The PDK used here is IHP SG13G2 with a modified .lib file: the timing, capacitance and power values were changed, while the .lef, .gds and wire RC files are unchanged. All results below are for the modified .lib, and differ from what the original PDK gives.

**src/rtl/loader_rom.sv**
```systemverilog
`default_nettype none
// +----------------------------------------------------------------------+
// | loader_rom : byte-stream program loader for the instruction memory   |
// | Stream: 16-bit BE word count N, then N BE 16-bit words.              |
// | Revision: 1.0                                                        |
// +----------------------------------------------------------------------+
module loader_rom #(
   parameter int DEPTH = 4096,
   parameter int AW    = 15
) (
   input  logic          clk,
   input  logic          reset,
   input  logic          start,
   input  logic [7:0]    rx_data,
   input  logic          rx_valid,
   output logic          rx_ready,
   output logic          wr_en,
   output logic [AW-1:0] wr_addr,
   output logic [15:0]   wr_data,
   output logic          cpu_reset,
   output logic          busy,
   output logic          done,
   output logic          error
);

   typedef enum logic [2:0] {
      S_IDLE    = 3'd0,
      S_LEN_HI  = 3'd1,
      S_LEN_LO  = 3'd2,
      S_DATA_HI = 3'd3,
      S_DATA_LO = 3'd4,
      S_WRITE   = 3'd5,
      S_DONE    = 3'd6,
      S_ERR     = 3'd7
   } state_t;

   state_t          r_state;
   logic [15:0]     r_len;
   logic [15:0]     r_count;
   logic            r_rx_ready;
   logic            r_wr_en;
   logic [AW-1:0]   r_wr_addr;
   logic [15:0]     r_wr_data;
   logic            r_cpu_reset;
   logic            r_busy;
   logic            r_done;
   logic            r_error;

   logic            w_accept;
   logic [15:0]     w_len;
   logic            w_len_bad;
   logic [15:0]     w_next_count;

   assign w_accept     = rx_valid & r_rx_ready;
   assign w_len        = {r_len[15:8], rx_data};
   assign w_len_bad    = (w_len == 16'd0) || ({16'd0, w_len} > DEPTH);
   assign w_next_count = r_count + 16'd1;

   // All outputs are registered and updated together with the state so
   // they always reflect the state the machine is in.
   always_ff @(posedge clk) begin
      if (reset) begin
         r_state     <= S_IDLE;
         r_len       <= 16'd0;
         r_count     <= 16'd0;
         r_rx_ready  <= 1'b0;
         r_wr_en     <= 1'b0;
         r_wr_addr   <= '0;
         r_wr_data   <= 16'd0;
         r_cpu_reset <= 1'b0;
         r_busy      <= 1'b0;
         r_done      <= 1'b0;
         r_error     <= 1'b0;
      end else begin
         r_wr_en <= 1'b0;
         case (r_state)
            S_IDLE, S_DONE, S_ERR: begin
               if (start) begin
                  r_state     <= S_LEN_HI;
                  r_count     <= 16'd0;
                  r_rx_ready  <= 1'b1;
                  r_busy      <= 1'b1;
                  r_cpu_reset <= 1'b1;
                  r_done      <= 1'b0;
                  r_error     <= 1'b0;
               end
            end
            S_LEN_HI: begin
               if (w_accept) begin
                  r_len[15:8] <= rx_data;
                  r_state     <= S_LEN_LO;
               end
            end
            S_LEN_LO: begin
               if (w_accept) begin
                  r_len[7:0] <= rx_data;
                  if (w_len_bad) begin
                     // cpu_reset stays high: a failed load keeps the CPU parked
                     r_state    <= S_ERR;
                     r_rx_ready <= 1'b0;
                     r_busy     <= 1'b0;
                     r_error    <= 1'b1;
                  end else begin
                     r_state <= S_DATA_HI;
                  end
               end
            end
            S_DATA_HI: begin
               if (w_accept) begin
                  r_wr_data[15:8] <= rx_data;
                  r_state         <= S_DATA_LO;
               end
            end
            S_DATA_LO: begin
               if (w_accept) begin
                  r_wr_data[7:0] <= rx_data;
                  r_wr_addr      <= AW'(r_count);
                  r_wr_en        <= 1'b1;
                  r_rx_ready     <= 1'b0;
                  r_state        <= S_WRITE;
               end
            end
            S_WRITE: begin
               r_count <= w_next_count;
               if (w_next_count == r_len) begin
                  r_state     <= S_DONE;
                  r_busy      <= 1'b0;
                  r_cpu_reset <= 1'b0;
                  r_done      <= 1'b1;
               end else begin
                  r_state    <= S_DATA_HI;
                  r_rx_ready <= 1'b1;
               end
            end
            default: r_state <= S_IDLE;
         endcase
      end
   end

   assign rx_ready  = r_rx_ready;
   assign wr_en     = r_wr_en;
   assign wr_addr   = r_wr_addr;
   assign wr_data   = r_wr_data;
   assign cpu_reset = r_cpu_reset;
   assign busy      = r_busy;
   assign done      = r_done;
   assign error     = r_error;

endmodule
`default_nettype wire

```
**config.mk**
```make
export PLATFORM = ihp-sg13g2
export DESIGN_NAME = loader_rom
export DESIGN_NICKNAME = d
export VERILOG_FILES = /design/src/rtl/loader_rom.sv
export SDC_FILE = /design/constraint.sdc
export NUM_CORES = 1
export LEC_CHECK = 0
export BUFFER_PORTS_ARGS = -buffer_cell sg13g2_buf_2
export CORE_ASPECT_RATIO = 1.4
export CORE_MARGIN = 17
export CORE_UTILIZATION = 50
export DETAILED_ROUTE_END_ITERATION = 8
export GPL_TIMING_DRIVEN = 1
export LIB_FILES = /design/modified/sg13g2_stdcell_typ_1p20V_25C.lib
export PLACE_DENSITY = 0.71
export SLEW_MARGIN = 30
export SYNTH_ARGS = -nofsm -noshare
export SYNTH_HDL_FRONTEND = slang
export SYNTH_SLANG_ARGS = --single-unit
export TNS_END_PERCENT = 50
```
**constraint.sdc**
```tcl
create_clock -name clk -period 1.8 [get_ports clk]
set_clock_uncertainty 0.2 [all_clocks]
set_input_delay 0.36 -clock clk [delete_from_list [all_inputs] [get_ports clk]]
set_output_delay 0.36 -clock clk [all_outputs]
set_load 0.02 [all_outputs]
```
**ihp-sg13g2_excerpts/config.mk**
```make
# Excerpt of ihp-sg13g2/config.mk
# A value set with ?= is a default, which the design's own settings replace.
export DONT_USE_CELLS += \
sg13g2_lgcp_1 \
sg13g2_sighold \
sg13g2_slgcp_1 \
sg13g2_dfrbp_2
export CORE_MARGIN ?= 17.5
export PLACE_DENSITY ?= 0.65
export MIN_ROUTING_LAYER    ?= Metal2
export MAX_ROUTING_LAYER    ?= Metal5
```
**ihp-sg13g2_excerpts/tech.lef**
```lef
# Excerpt of ihp-sg13g2/lef/sg13g2_tech.lef
LAYER Metal2
  TYPE ROUTING ;
  DIRECTION VERTICAL ;
  PITCH 0.48 ;
  WIDTH 0.20 ;
END Metal2
LAYER Metal3
  TYPE ROUTING ;
  DIRECTION HORIZONTAL ;
  PITCH 0.42 ;
  WIDTH 0.20 ;
END Metal3
LAYER Metal4
  TYPE ROUTING ;
  DIRECTION VERTICAL ;
  PITCH 0.48 ;
  WIDTH 0.20 ;
END Metal4
LAYER Metal5
  TYPE ROUTING ;
  DIRECTION HORIZONTAL ;
  PITCH 0.42 ;
  WIDTH 0.20 ;
END Metal5
# Excerpt of ihp-sg13g2/lef/sg13g2_stdcell.lef
SITE CoreSite
  CLASS CORE ;
  SIZE 0.48 BY 3.78 ;
END CoreSite
```
**ihp-sg13g2_excerpts/setRC.tcl**
```tcl
# Excerpt of ihp-sg13g2/setRC.tcl
# Resistance in kohm and capacitance in pF, per um of wire. Final timing uses extracted values instead.
set_layer_rc -layer Metal2 -resistance 2.53519E-03 -capacitance 1.69121E-04
set_layer_rc -layer Metal3 -resistance 1.54329E-03 -capacitance 1.82832E-04
set_layer_rc -layer Metal4 -resistance 6.31424E-04 -capacitance 1.66454E-04
set_layer_rc -layer Metal5 -resistance 6.84051E-04 -capacitance 8.57431E-05
set_wire_rc -signal -resistance 2.07259E-03 -capacitance 1.73072E-04
set_wire_rc -clock -resistance 2.48603E-03 -capacitance 1.44812E-04
```
**ihp-sg13g2_excerpts/modified/cells.lib**
```liberty
/* modified .lib (not the original values) */
/* Excerpt of the modified library that the flow read. It holds, for a selection of cell families,
   the type with the most total area after synthesis. Some cells of the worst setup path after
   layout are included. Delay tables are given for some arcs of that path, cut to the rows and
   columns near its slews and loads. The other tables are samples, cut to their first index points.
   Other cells, attributes and tables are omitted. */
/* /design/modified/sg13g2_stdcell_typ_1p20V_25C.lib (modified) */
library (sg13g2_stdcell_typ_1p20V_25C) {
  delay_model : table_lookup;
  capacitive_load_unit (1,pf);
  leakage_power_unit : "1pW";
  time_unit : "1ns";
  voltage_unit : "1V";
  nom_voltage : 1.2;
  power_lut_template (POWER_7x7ds1) {
    variable_1 : input_transition_time;
    variable_2 : total_output_net_capacitance;
  }
  lu_table_template (TIMING_DELAY_7x7ds1) {
    variable_1 : input_net_transition;
    variable_2 : total_output_net_capacitance;
  }
  power_lut_template (passive_POWER_7x1ds1) {
    variable_1 : input_transition_time;
  }
  cell (sg13g2_a21oi_1) {
    area : 9.072;
    cell_leakage_power : 242.691;
    pin (Y) {
      direction : "output";
      function : "!((A1*A2)+B1)";
      timing () {
        related_pin : "A2";
        timing_sense : negative_unate;
        timing_type : combinational;
        cell_fall (TIMING_DELAY_7x7ds1) {
          index_1 ("0.0186, 0.0966, 0.174");
          index_2 ("0.001, 0.0234");
          values ( \
            "0.0550953, 0.174186", \
            "0.0913818, 0.221235", \
            "0.115234, 0.261983" \
          );
        }
      }
      internal_power () {
        related_pin : "B1";
        rise_power (POWER_7x7ds1) {
          index_1 ("0.0186, 0.0966, 0.174");
          index_2 ("0.001, 0.0234, 0.039");
          values ( \
            "0.00370403, 0.00444306, 0.00437489", \
            "0.00360585, 0.00403202, 0.00411135", \
            "0.0038602, 0.00390558, 0.00400386" \
          );
        }
      }
    }
    pin (A1) {
      direction : "input";
      capacitance : 0.00220016;
    }
    pin (A2) {
      direction : "input";
      capacitance : 0.00222613;
    }
    pin (B1) {
      direction : "input";
      capacitance : 0.00210115;
    }
  }
  cell (sg13g2_and2_1) {
    area : 9.072;
    cell_leakage_power : 210.543;
    pin (X) {
      direction : "output";
      function : "(A*B)";
    }
    pin (A) {
      direction : "input";
      capacitance : 0.00256799;
    }
    pin (B) {
      direction : "input";
      capacitance : 0.00256148;
    }
  }
  cell (sg13g2_and3_2) {
    area : 12.7008;
    pin (X) {
      direction : "output";
      function : "(A*B*C)";
      timing () {
        related_pin : "C";
        timing_sense : positive_unate;
        timing_type : combinational;
        cell_rise (TIMING_DELAY_7x7ds1) {
          index_1 ("0.0186, 0.0966, 0.174");
          index_2 ("0.001, 0.0468");
          values ( \
            "0.122511, 0.209643", \
            "0.151932, 0.239336", \
            "0.174358, 0.262979" \
          );
        }
      }
    }
    pin (A) {
      direction : "input";
      capacitance : 0.00258;
    }
    pin (B) {
      direction : "input";
      capacitance : 0.0025492;
    }
    pin (C) {
      direction : "input";
      capacitance : 0.00255312;
    }
  }
  cell (sg13g2_buf_1) {
    area : 7.2576;
    cell_leakage_power : 221.737;
    pin (X) {
      direction : "output";
      function : "A";
      timing () {
        related_pin : "A";
        timing_sense : positive_unate;
        timing_type : combinational;
        cell_rise (TIMING_DELAY_7x7ds1) {
          index_1 ("0.0186, 0.0966, 0.174");
          index_2 ("0.001, 0.0234, 0.039");
          values ( \
            "0.0412517, 0.0957114, 0.13188", \
            "0.0688687, 0.123859, 0.160086", \
            "0.086144, 0.141747, 0.177905" \
          );
        }
      }
    }
    pin (A) {
      direction : "input";
      capacitance : 0.00224076;
    }
  }
  cell (sg13g2_dfrbpq_1) {
    area : 48.9888;
    cell_leakage_power : 918.929;
    pin (Q) {
      direction : "output";
      function : "IQ";
      timing () {
        related_pin : "CLK";
        timing_sense : non_unate;
        timing_type : rising_edge;
        cell_rise (TIMING_DELAY_7x7ds1) {
          index_1 ("0.0186, 0.0966");
          index_2 ("0.001, 0.0234, 0.039");
          values ( \
            "0.206332, 0.292454, 0.349631", \
            "0.255926, 0.342807, 0.400137" \
          );
        }
      }
    }
    pin (CLK) {
      direction : "input";
      capacitance : 0.00232653;
      internal_power () {
        rise_power (passive_POWER_7x1ds1) {
          index_1 ("0.0186, 0.0966, 0.174");
          values ( \
            "0.0142504, 0.013752, 0.0137861" \
          );
        }
      }
    }
    pin (D) {
      direction : "input";
      capacitance : 0.00119248;
    }
    pin (RESET_B) {
      direction : "input";
      capacitance : 0.00427279;
    }
    ff (IQ,IQN) {
      clear : "RESET_B'";
      clocked_on : "CLK";
      next_state : "D";
    }
  }
  cell (sg13g2_inv_1) {
    area : 5.4432;
    cell_leakage_power : 160.028;
    pin (Y) {
      direction : "output";
      function : "!(A)";
      timing () {
        related_pin : "A";
        timing_sense : negative_unate;
        timing_type : combinational;
        cell_rise (TIMING_DELAY_7x7ds1) {
          index_1 ("0.0186, 0.0966");
          index_2 ("0.001, 0.0234");
          values ( \
            "0.0185082, 0.0764072", \
            "0.0358501, 0.114641" \
          );
        }
      }
    }
    pin (A) {
      direction : "input";
      capacitance : 0.00220794;
    }
  }
  cell (sg13g2_mux2_1) {
    area : 18.144;
    cell_leakage_power : 362.118;
    pin (X) {
      direction : "output";
      function : "(!S*A0)+(S*A1)";
      timing () {
        related_pin : "A0";
        timing_sense : positive_unate;
        timing_type : combinational;
        cell_rise (TIMING_DELAY_7x7ds1) {
          index_1 ("0.0186, 0.0966");
          index_2 ("0.001, 0.0234, 0.039");
          values ( \
            "0.06221, 0.117818, 0.152772", \
            "0.0901744, 0.146045, 0.181074" \
          );
        }
      }
    }
    pin (A0) {
      direction : "input";
      capacitance : 0.00269713;
    }
    pin (A1) {
      direction : "input";
      capacitance : 0.00279807;
    }
    pin (S) {
      direction : "input";
      capacitance : 0.0048988;
    }
  }
  cell (sg13g2_nand2_1) {
    area : 7.2576;
    cell_leakage_power : 185.24;
    pin (Y) {
      direction : "output";
      function : "!(A*B)";
      internal_power () {
        related_pin : "B";
        rise_power (POWER_7x7ds1) {
          index_1 ("0.0186, 0.0966");
          index_2 ("0.001, 0.0234, 0.039");
          values ( \
            "0.00247441, 0.00266157, 0.00263026", \
            "0.0022809, 0.00248889, 0.00249548" \
          );
        }
      }
    }
    pin (A) {
      direction : "input";
      capacitance : 0.00277049;
    }
    pin (B) {
      direction : "input";
      capacitance : 0.002859;
    }
  }
  cell (sg13g2_nand3_1) {
    area : 9.072;
    pin (Y) {
      direction : "output";
      function : "!(A*B*C)";
      timing () {
        related_pin : "B";
        timing_sense : negative_unate;
        timing_type : combinational;
        cell_fall (TIMING_DELAY_7x7ds1) {
          index_1 ("0.0186, 0.0966, 0.174");
          index_2 ("0.0234, 0.039, 0.0648");
          values ( \
            "0.139596, 0.208417, 0.322203", \
            "0.165068, 0.234236, 0.348156", \
            "0.188412, 0.258788, 0.373109" \
          );
        }
      }
    }
    pin (A) {
      direction : "input";
      capacitance : 0.00276458;
    }
    pin (B) {
      direction : "input";
      capacitance : 0.00288911;
    }
    pin (C) {
      direction : "input";
      capacitance : 0.00286;
    }
  }
  cell (sg13g2_nor2_1) {
    area : 7.2576;
    cell_leakage_power : 132.678;
    pin (Y) {
      direction : "output";
      function : "!(A+B)";
    }
    pin (A) {
      direction : "input";
      capacitance : 0.00252376;
    }
    pin (B) {
      direction : "input";
      capacitance : 0.00242282;
    }
  }
  cell (sg13g2_nor4_1) {
    area : 10.8864;
    pin (Y) {
      direction : "output";
      function : "!(A+B+C+D)";
      timing () {
        related_pin : "C";
        timing_sense : negative_unate;
        timing_type : combinational;
        cell_rise (TIMING_DELAY_7x7ds1) {
          index_1 ("0.0186, 0.0966");
          index_2 ("0.001, 0.0234, 0.039");
          values ( \
            "0.0829867, 0.309866, 0.465681", \
            "0.103331, 0.331829, 0.488184" \
          );
        }
      }
    }
    pin (A) {
      direction : "input";
      capacitance : 0.002479;
    }
    pin (B) {
      direction : "input";
      capacitance : 0.00249249;
    }
    pin (C) {
      direction : "input";
      capacitance : 0.00246703;
    }
    pin (D) {
      direction : "input";
      capacitance : 0.00235105;
    }
  }
  cell (sg13g2_o21ai_1) {
    area : 9.072;
    cell_leakage_power : 252.014;
    pin (Y) {
      direction : "output";
      function : "!((A1+A2)*B1)";
      timing () {
        related_pin : "A1";
        timing_sense : negative_unate;
        timing_type : combinational;
        cell_rise (TIMING_DELAY_7x7ds1) {
          index_1 ("0.0186, 0.0966");
          index_2 ("0.001, 0.0234, 0.039");
          values ( \
            "0.0641678, 0.214682, 0.317745", \
            "0.0915344, 0.245791, 0.349125" \
          );
        }
      }
    }
    pin (A1) {
      direction : "input";
      capacitance : 0.00276467;
    }
    pin (A2) {
      direction : "input";
      capacitance : 0.00273929;
    }
    pin (B1) {
      direction : "input";
      capacitance : 0.0026319;
    }
  }
  cell (sg13g2_or4_1) {
    area : 14.5152;
    cell_leakage_power : 291.656;
    pin (X) {
      direction : "output";
      function : "(A+B+C+D)";
      timing () {
        related_pin : "A";
        timing_sense : positive_unate;
        timing_type : combinational;
        cell_fall (TIMING_DELAY_7x7ds1) {
          index_1 ("0.0186, 0.0966, 0.174");
          index_2 ("0.001, 0.0234");
          values ( \
            "0.136017, 0.199503", \
            "0.155132, 0.218603", \
            "0.168921, 0.232849" \
          );
        }
      }
    }
    pin (A) {
      direction : "input";
      capacitance : 0.00225143;
    }
    pin (B) {
      direction : "input";
      capacitance : 0.00217252;
    }
    pin (C) {
      direction : "input";
      capacitance : 0.00214402;
    }
    pin (D) {
      direction : "input";
      capacitance : 0.00207259;
    }
  }
  cell (sg13g2_tiehi) {
    area : 7.2576;
    cell_leakage_power : 100.454;
    pin (L_HI) {
      direction : "output";
      function : "1";
    }
  }
  cell (sg13g2_xnor2_1) {
    area : 14.5152;
    cell_leakage_power : 352.528;
    pin (Y) {
      direction : "output";
      function : "!(A^B)";
      timing () {
        related_pin : "A";
        timing_sense : non_unate;
        timing_type : combinational;
        cell_rise (TIMING_DELAY_7x7ds1) {
          index_1 ("0.0186, 0.0966, 0.174");
          index_2 ("0.001, 0.0234, 0.039");
          values ( \
            "0.0478686, 0.164045, 0.243185", \
            "0.0721053, 0.192353, 0.271814", \
            "0.0871615, 0.216803, 0.29695" \
          );
        }
      }
    }
    pin (A) {
      direction : "input";
      capacitance : 0.00573423;
    }
    pin (B) {
      direction : "input";
      capacitance : 0.00519008;
    }
  }
}
```
Results with the modified .lib:
---- Use of the excerpt's cells after synthesis ----
cells by type
  cell                           number  area (um2)
  dfrbpq_1                       72      3527.2
  nand2_1                        115     834.6
  a21oi_1                        73      662.3
  o21ai_1                        26      235.9
  nor2_1                         32      232.2
  buf_1                          26      188.7
  xnor2_1                        10      145.2
  and2_1                         13      117.9
  nand3_1                        10      90.7
  nor4_1                         8       87.1
  inv_1                          15      81.6
  or4_1                          4       58.1
  mux2_1                         2       36.3
  tiehi                          1       7.3
  types not in the excerpt (18)  84      983.2
  total                          491     7288.2

---- Worst setup path after layout, arc by arc ----
Loads are pin plus wire capacitance. Wire resistance can move a delay away from a plain table lookup.
launch
  kind .................................... flip-flop to flip-flop
  launch clock arrival .................... 0.2330 ns
arc by arc
  cell      pins      edge in and out  input wire delay (ns)  slew at the input (ns)  load capacitance (pF)  arc delay (ns)
  dfrbpq_1  CLK to Q  rise to rise     0.0000                 0.0205                  0.0304                 0.3192
  and3_2    C to X    rise to rise     0.0005                 0.1703                  0.0268                 0.2228
  a21oi_1   A2 to Y   rise to fall     0.0006                 0.0779                  0.0077                 0.1206
  nor4_1    C to Y    fall to rise     0.0000                 0.0920                  0.0029                 0.1218
  a21o_1    B1 to X   rise to rise     0.0000                 0.0997                  0.0045                 0.1239
  nand3_1   B to Y    rise to fall     0.0000                 0.0439                  0.0247                 0.1532
  or4_1     A to X    fall to fall     0.0004                 0.1618                  0.0042                 0.1759
  a21oi_1   A2 to Y   fall to rise     0.0000                 0.0334                  0.0021                 0.0842
at the end point
  arrival time ............................ 1.5563 ns
  data required time ...................... 1.6663 ns
  setup slack ............................. 0.1100 ns

Results with the modified .lib:
==> results by group <==
Outcome
  • Outcome: finished, violations left
  • Violated checks: fanout limit

Timing
  • Tightest hold margin: 0.0969 ns
  • Portion of the clock cycle consumed by the worst path in the final layout: 0.939
  • Achievable Freq: about 600 MHz
  • Total of endpoints with negative setup slack in the final report: 0
  • Pins over their fanout limit: 1
  • Setup TNS after final layout: 0 ns
  • Hold violation total from the final report: 0
  • Transition time of the tightest slew-check pin: 0.286 ns
  • RSZ-0062 raised after global routing: false
  • Final slew viol count: 0
  • Shortest clock period the worst path allows after layout: 1.69 ns
  • Normalized max-slew margin: 0.886

Synthesis
  • Synthesized-area fraction occupied by and/or/nand/nor cells: 0.273
  • Area share of xor/xnor cells in the synthesized design: 0.0279
  • Sequential cell area fraction in the yosys report: 0.484
  • Synthesized area: 7290 um^2
  • Number of storage elements in the synthesis netlist: between 70 and 80
  • Most used DFF post-synth: dfrbpq_1
  • Dominant combinational cell family by area after synthesis: simple AND/OR/NAND/NOR gates
  • Multiplexer area fraction after synthesis: 0.00498
  • Area fraction in compound gates after synthesis: 0.147
  • Yosys warning count: 1
  • Synthesized area divided by synthesized cell count: 14.8 um^2
  • Post-synthesis cell count: a little under 500
  • Number of library cell types mapped by synthesis: 32

Final layout
  • Fraction of layout instances using a drive strength above 1: 0.123
  • Count of filler cells inserted in the layout: 757
  • Share of the core filled with cells: 0.634
  • Area added between synthesis and finish: 23.8%
  • Fin nets: 648
  • Count of antenna diodes in the layout: 0
  • Cell area after layout: 9030 um^2

Routing
  • DRC violation count after routing: 0
  • DR vias/cell: ~5.8
  • Vias: around 3700
  • Avg WL per Cell: ~23 um
  • Drt initial violations: 198
  • Number of detailed-route iterations in the first pass: 5
  • Final Routed Wirelength: 14.6 mm
  • ANT nets after route: 0

Worst setup path
  • Critical path launch point type: flip-flop
  • Worst EP required: 1.67 ns
  • Critical path class: flip-flop to flip-flop
  • Longest individual stage delay on the worst path: roughly 0.32 ns
  • CP most frequent cell: a21oi_1
  • Critical path arrival: roughly 1.6 ns
  • Critical Path Fanout Max: 7
  • Cell breakdown of the critical path: and3_2 > a21oi_1 > nor4_1 > a21o_1 > nand3_1 > or4_1 > a21oi_1
  • Buffering stage count on the worst path with inverters included: 0
  • Cell at the slowest stage of the critical path: dfrbpq_1
  • Cell class contributing the biggest share of worst-path delay: simple AND/OR/NAND/NOR gates
  • Endpoint class of the critical path: flip-flop

Clocking
  • Max Root-Sink Buffers: 2
  • TritonCTS clock tree: done
  • Reg clk slew, reported paths: ~0.020 ns
  • CTS root buffer: buf_8
  • Postcts setup bufs: 0
  • H-tree Lvls: 4
  • Inserted Clock Buffers: 17
  • CTS Hold Bufs: 0
  • Total clock sinks: 72
  • Clock latency reported for the late side of the worst-skew pair: 0.24 ns

GRT
  • GR Util All Layers: 0.0882
  • Largest net degree at the start of global routing: 17
  • Via count of the first global-routing pass: 3677
  • Wire length of the first global-routing pass: 23.5 mm
  • Leftover overflow at the end of global routing: 0
  • Number of antenna violations at the first check in global routing: 0

Die
  • Chip width: approximately 140 um
  • Vertical die dimension: 177 um
  • Total number of placement rows: 37
  • Tap Count: 0
  • Core footprint: 14200 um^2
  • Die Area: 24100 um^2
  • Number of top-level design ports: 49
  • Effective utilization at floorplan: 0.512

Power
  • Sw Share: 0.116
  • Proportion of power drawn by flip-flops and latches: 0.508
  • Fraction of power consumed by the clock network: 0.456
  • Max rail drop VDD: roughly 25 mV
  • Net switching power figure: about 0.65 mW
  • Internal Power: slightly below 5 mW
  • Cell Pwr Density: a little over 600 nW/um^2
  • Share of total power in combinational logic: 0.035
  • P_leak: 664 nW
  • Overall power after layout: around 5.6 mW

Placement
  • Instance area at placement: 8200 um^2
  • Hpwl dp: 11.5 mm
  • Input/output buffers: 48
  • Final weighted congestion in routability-driven placement: around 0.50

Job
  • Total of max-cap violations: 0

Worst hold path
  • Worst min-delay path class: input port to flip-flop
## layout make-up
cell class,instances,area (um^2),area share
sequential,72,3530,0.391
multi-input combinational,364,3300,0.366
timing repair buffer,94,771,0.0854
inverter,15,81.6,0.00905
tie,72,523,0.0579
clock buffer,25,822,0.0911
## registers in the layout, indices dropped and copies added, names as in the netlist
register and count:
r_count 16, wr_en 1, error 1, wr_data 16, r_state 3, cpu_reset 1
wr_addr 15, done 1, r_len 16, rx_ready 1, busy 1
## cell usage after synthesis (8+ instances only)
cell type    n  area [um^2]
nor2b_1      8         72.6
dfrbpq_1    72         3530
buf_2       10         90.7
nor4_1       8         87.1
xnor2_1     10          145
nand2_1    115          835
nor3_1      16          145
and2_1      13          118
buf_1       26          189
nor2_1      32          232
inv_1       15         81.6
a21oi_1     73          662
o21ai_1     26          236
nand3_1     10         90.7
## routing by layer
| layer | global-route usage | up-vias | wire length [um] |
|---|---|---|---|
| Metal4 | 0.00510 | 2 | 1010 |
| Metal3 | 0.122 | 150 | 5670 |
| Metal1 | - | 1939 | - |
| Metal2 | 0.238 | 1605 | 7950 |
| Metal5 | 0 | - | 14 |
## power groups by stage
stage | clock (mW) | combinational [mW] | sequential (mW)
2_1_floorplan | 0 | 0.122 | 2.87
3_3_place_gp | 0 | 0.191 | 2.87
3_5_place_dp | 0 | 0.194 | 2.87
4_1_cts | 2.59 | 0.195 | 2.85
5_1_grt | 2.66 | 0.224 | 2.85
6_report | 2.56 | 0.199 | 2.85
## cells by family (layout without fill, tap and decap cells)
kind of cell / count (synthesis) / after routing
AO/OA/AOI/OAI: 113 / 113
XOR/XNOR: 14 / 14
buffers and inverters: 54 / 134
flip-flops: 72 / 72
multiplexers: 2 / 2
other: 1 / 72
AND/OR/NAND/NOR: 235 / 235
## path summary, 6_finish.rpt
| check | from | endpoint | slack (ns) | depth (start not counted) |
|---|---|---|---|---|
| hold / removal | reset | error | 0.1 | 2 |
| setup / recovery | r_count[2] | done | 0.11 | 7 |
| hold reg to reg | cpu_reset | cpu_reset | 0.15 | 2 |
| setup reg to reg | r_count[2] | done | 0.11 | 7 |
## through the flow
stage | std cells | worst slack (ns)
after floorplan | 562 | 0.231
after CTS | 642 | 0.0769
after global routing | 642 | 0.00678
final | 642 | 0.110
after global placement | 617 | 0.145
after detailed placement | 617 | 0.0898
## cells in the final DEF, fill, tap and decap left out, drive strengths merged
cell	count
nand3b	4
nor3	16
a221oi	3
buf	119
nand2b	6
nor2	32
tiehi	72
nand4	6
xor2	4
nor4	9
nor2b	8
and3	6
or3	4
o21ai	26
inv	15
nand2	115
and4	1
xnor2	10
dfrbpq	72
nand3	10
a22oi	6
a21o	5
mux2	2
and2	13
a21oi	73
or4	5
## repair_timing
action,4_1_cts,5_1_grt
gates resized for setup,0,2
endpoints found under the setup margin,0,4
hold endpoints to repair,0,0
(Power assumes the default switching activity.)
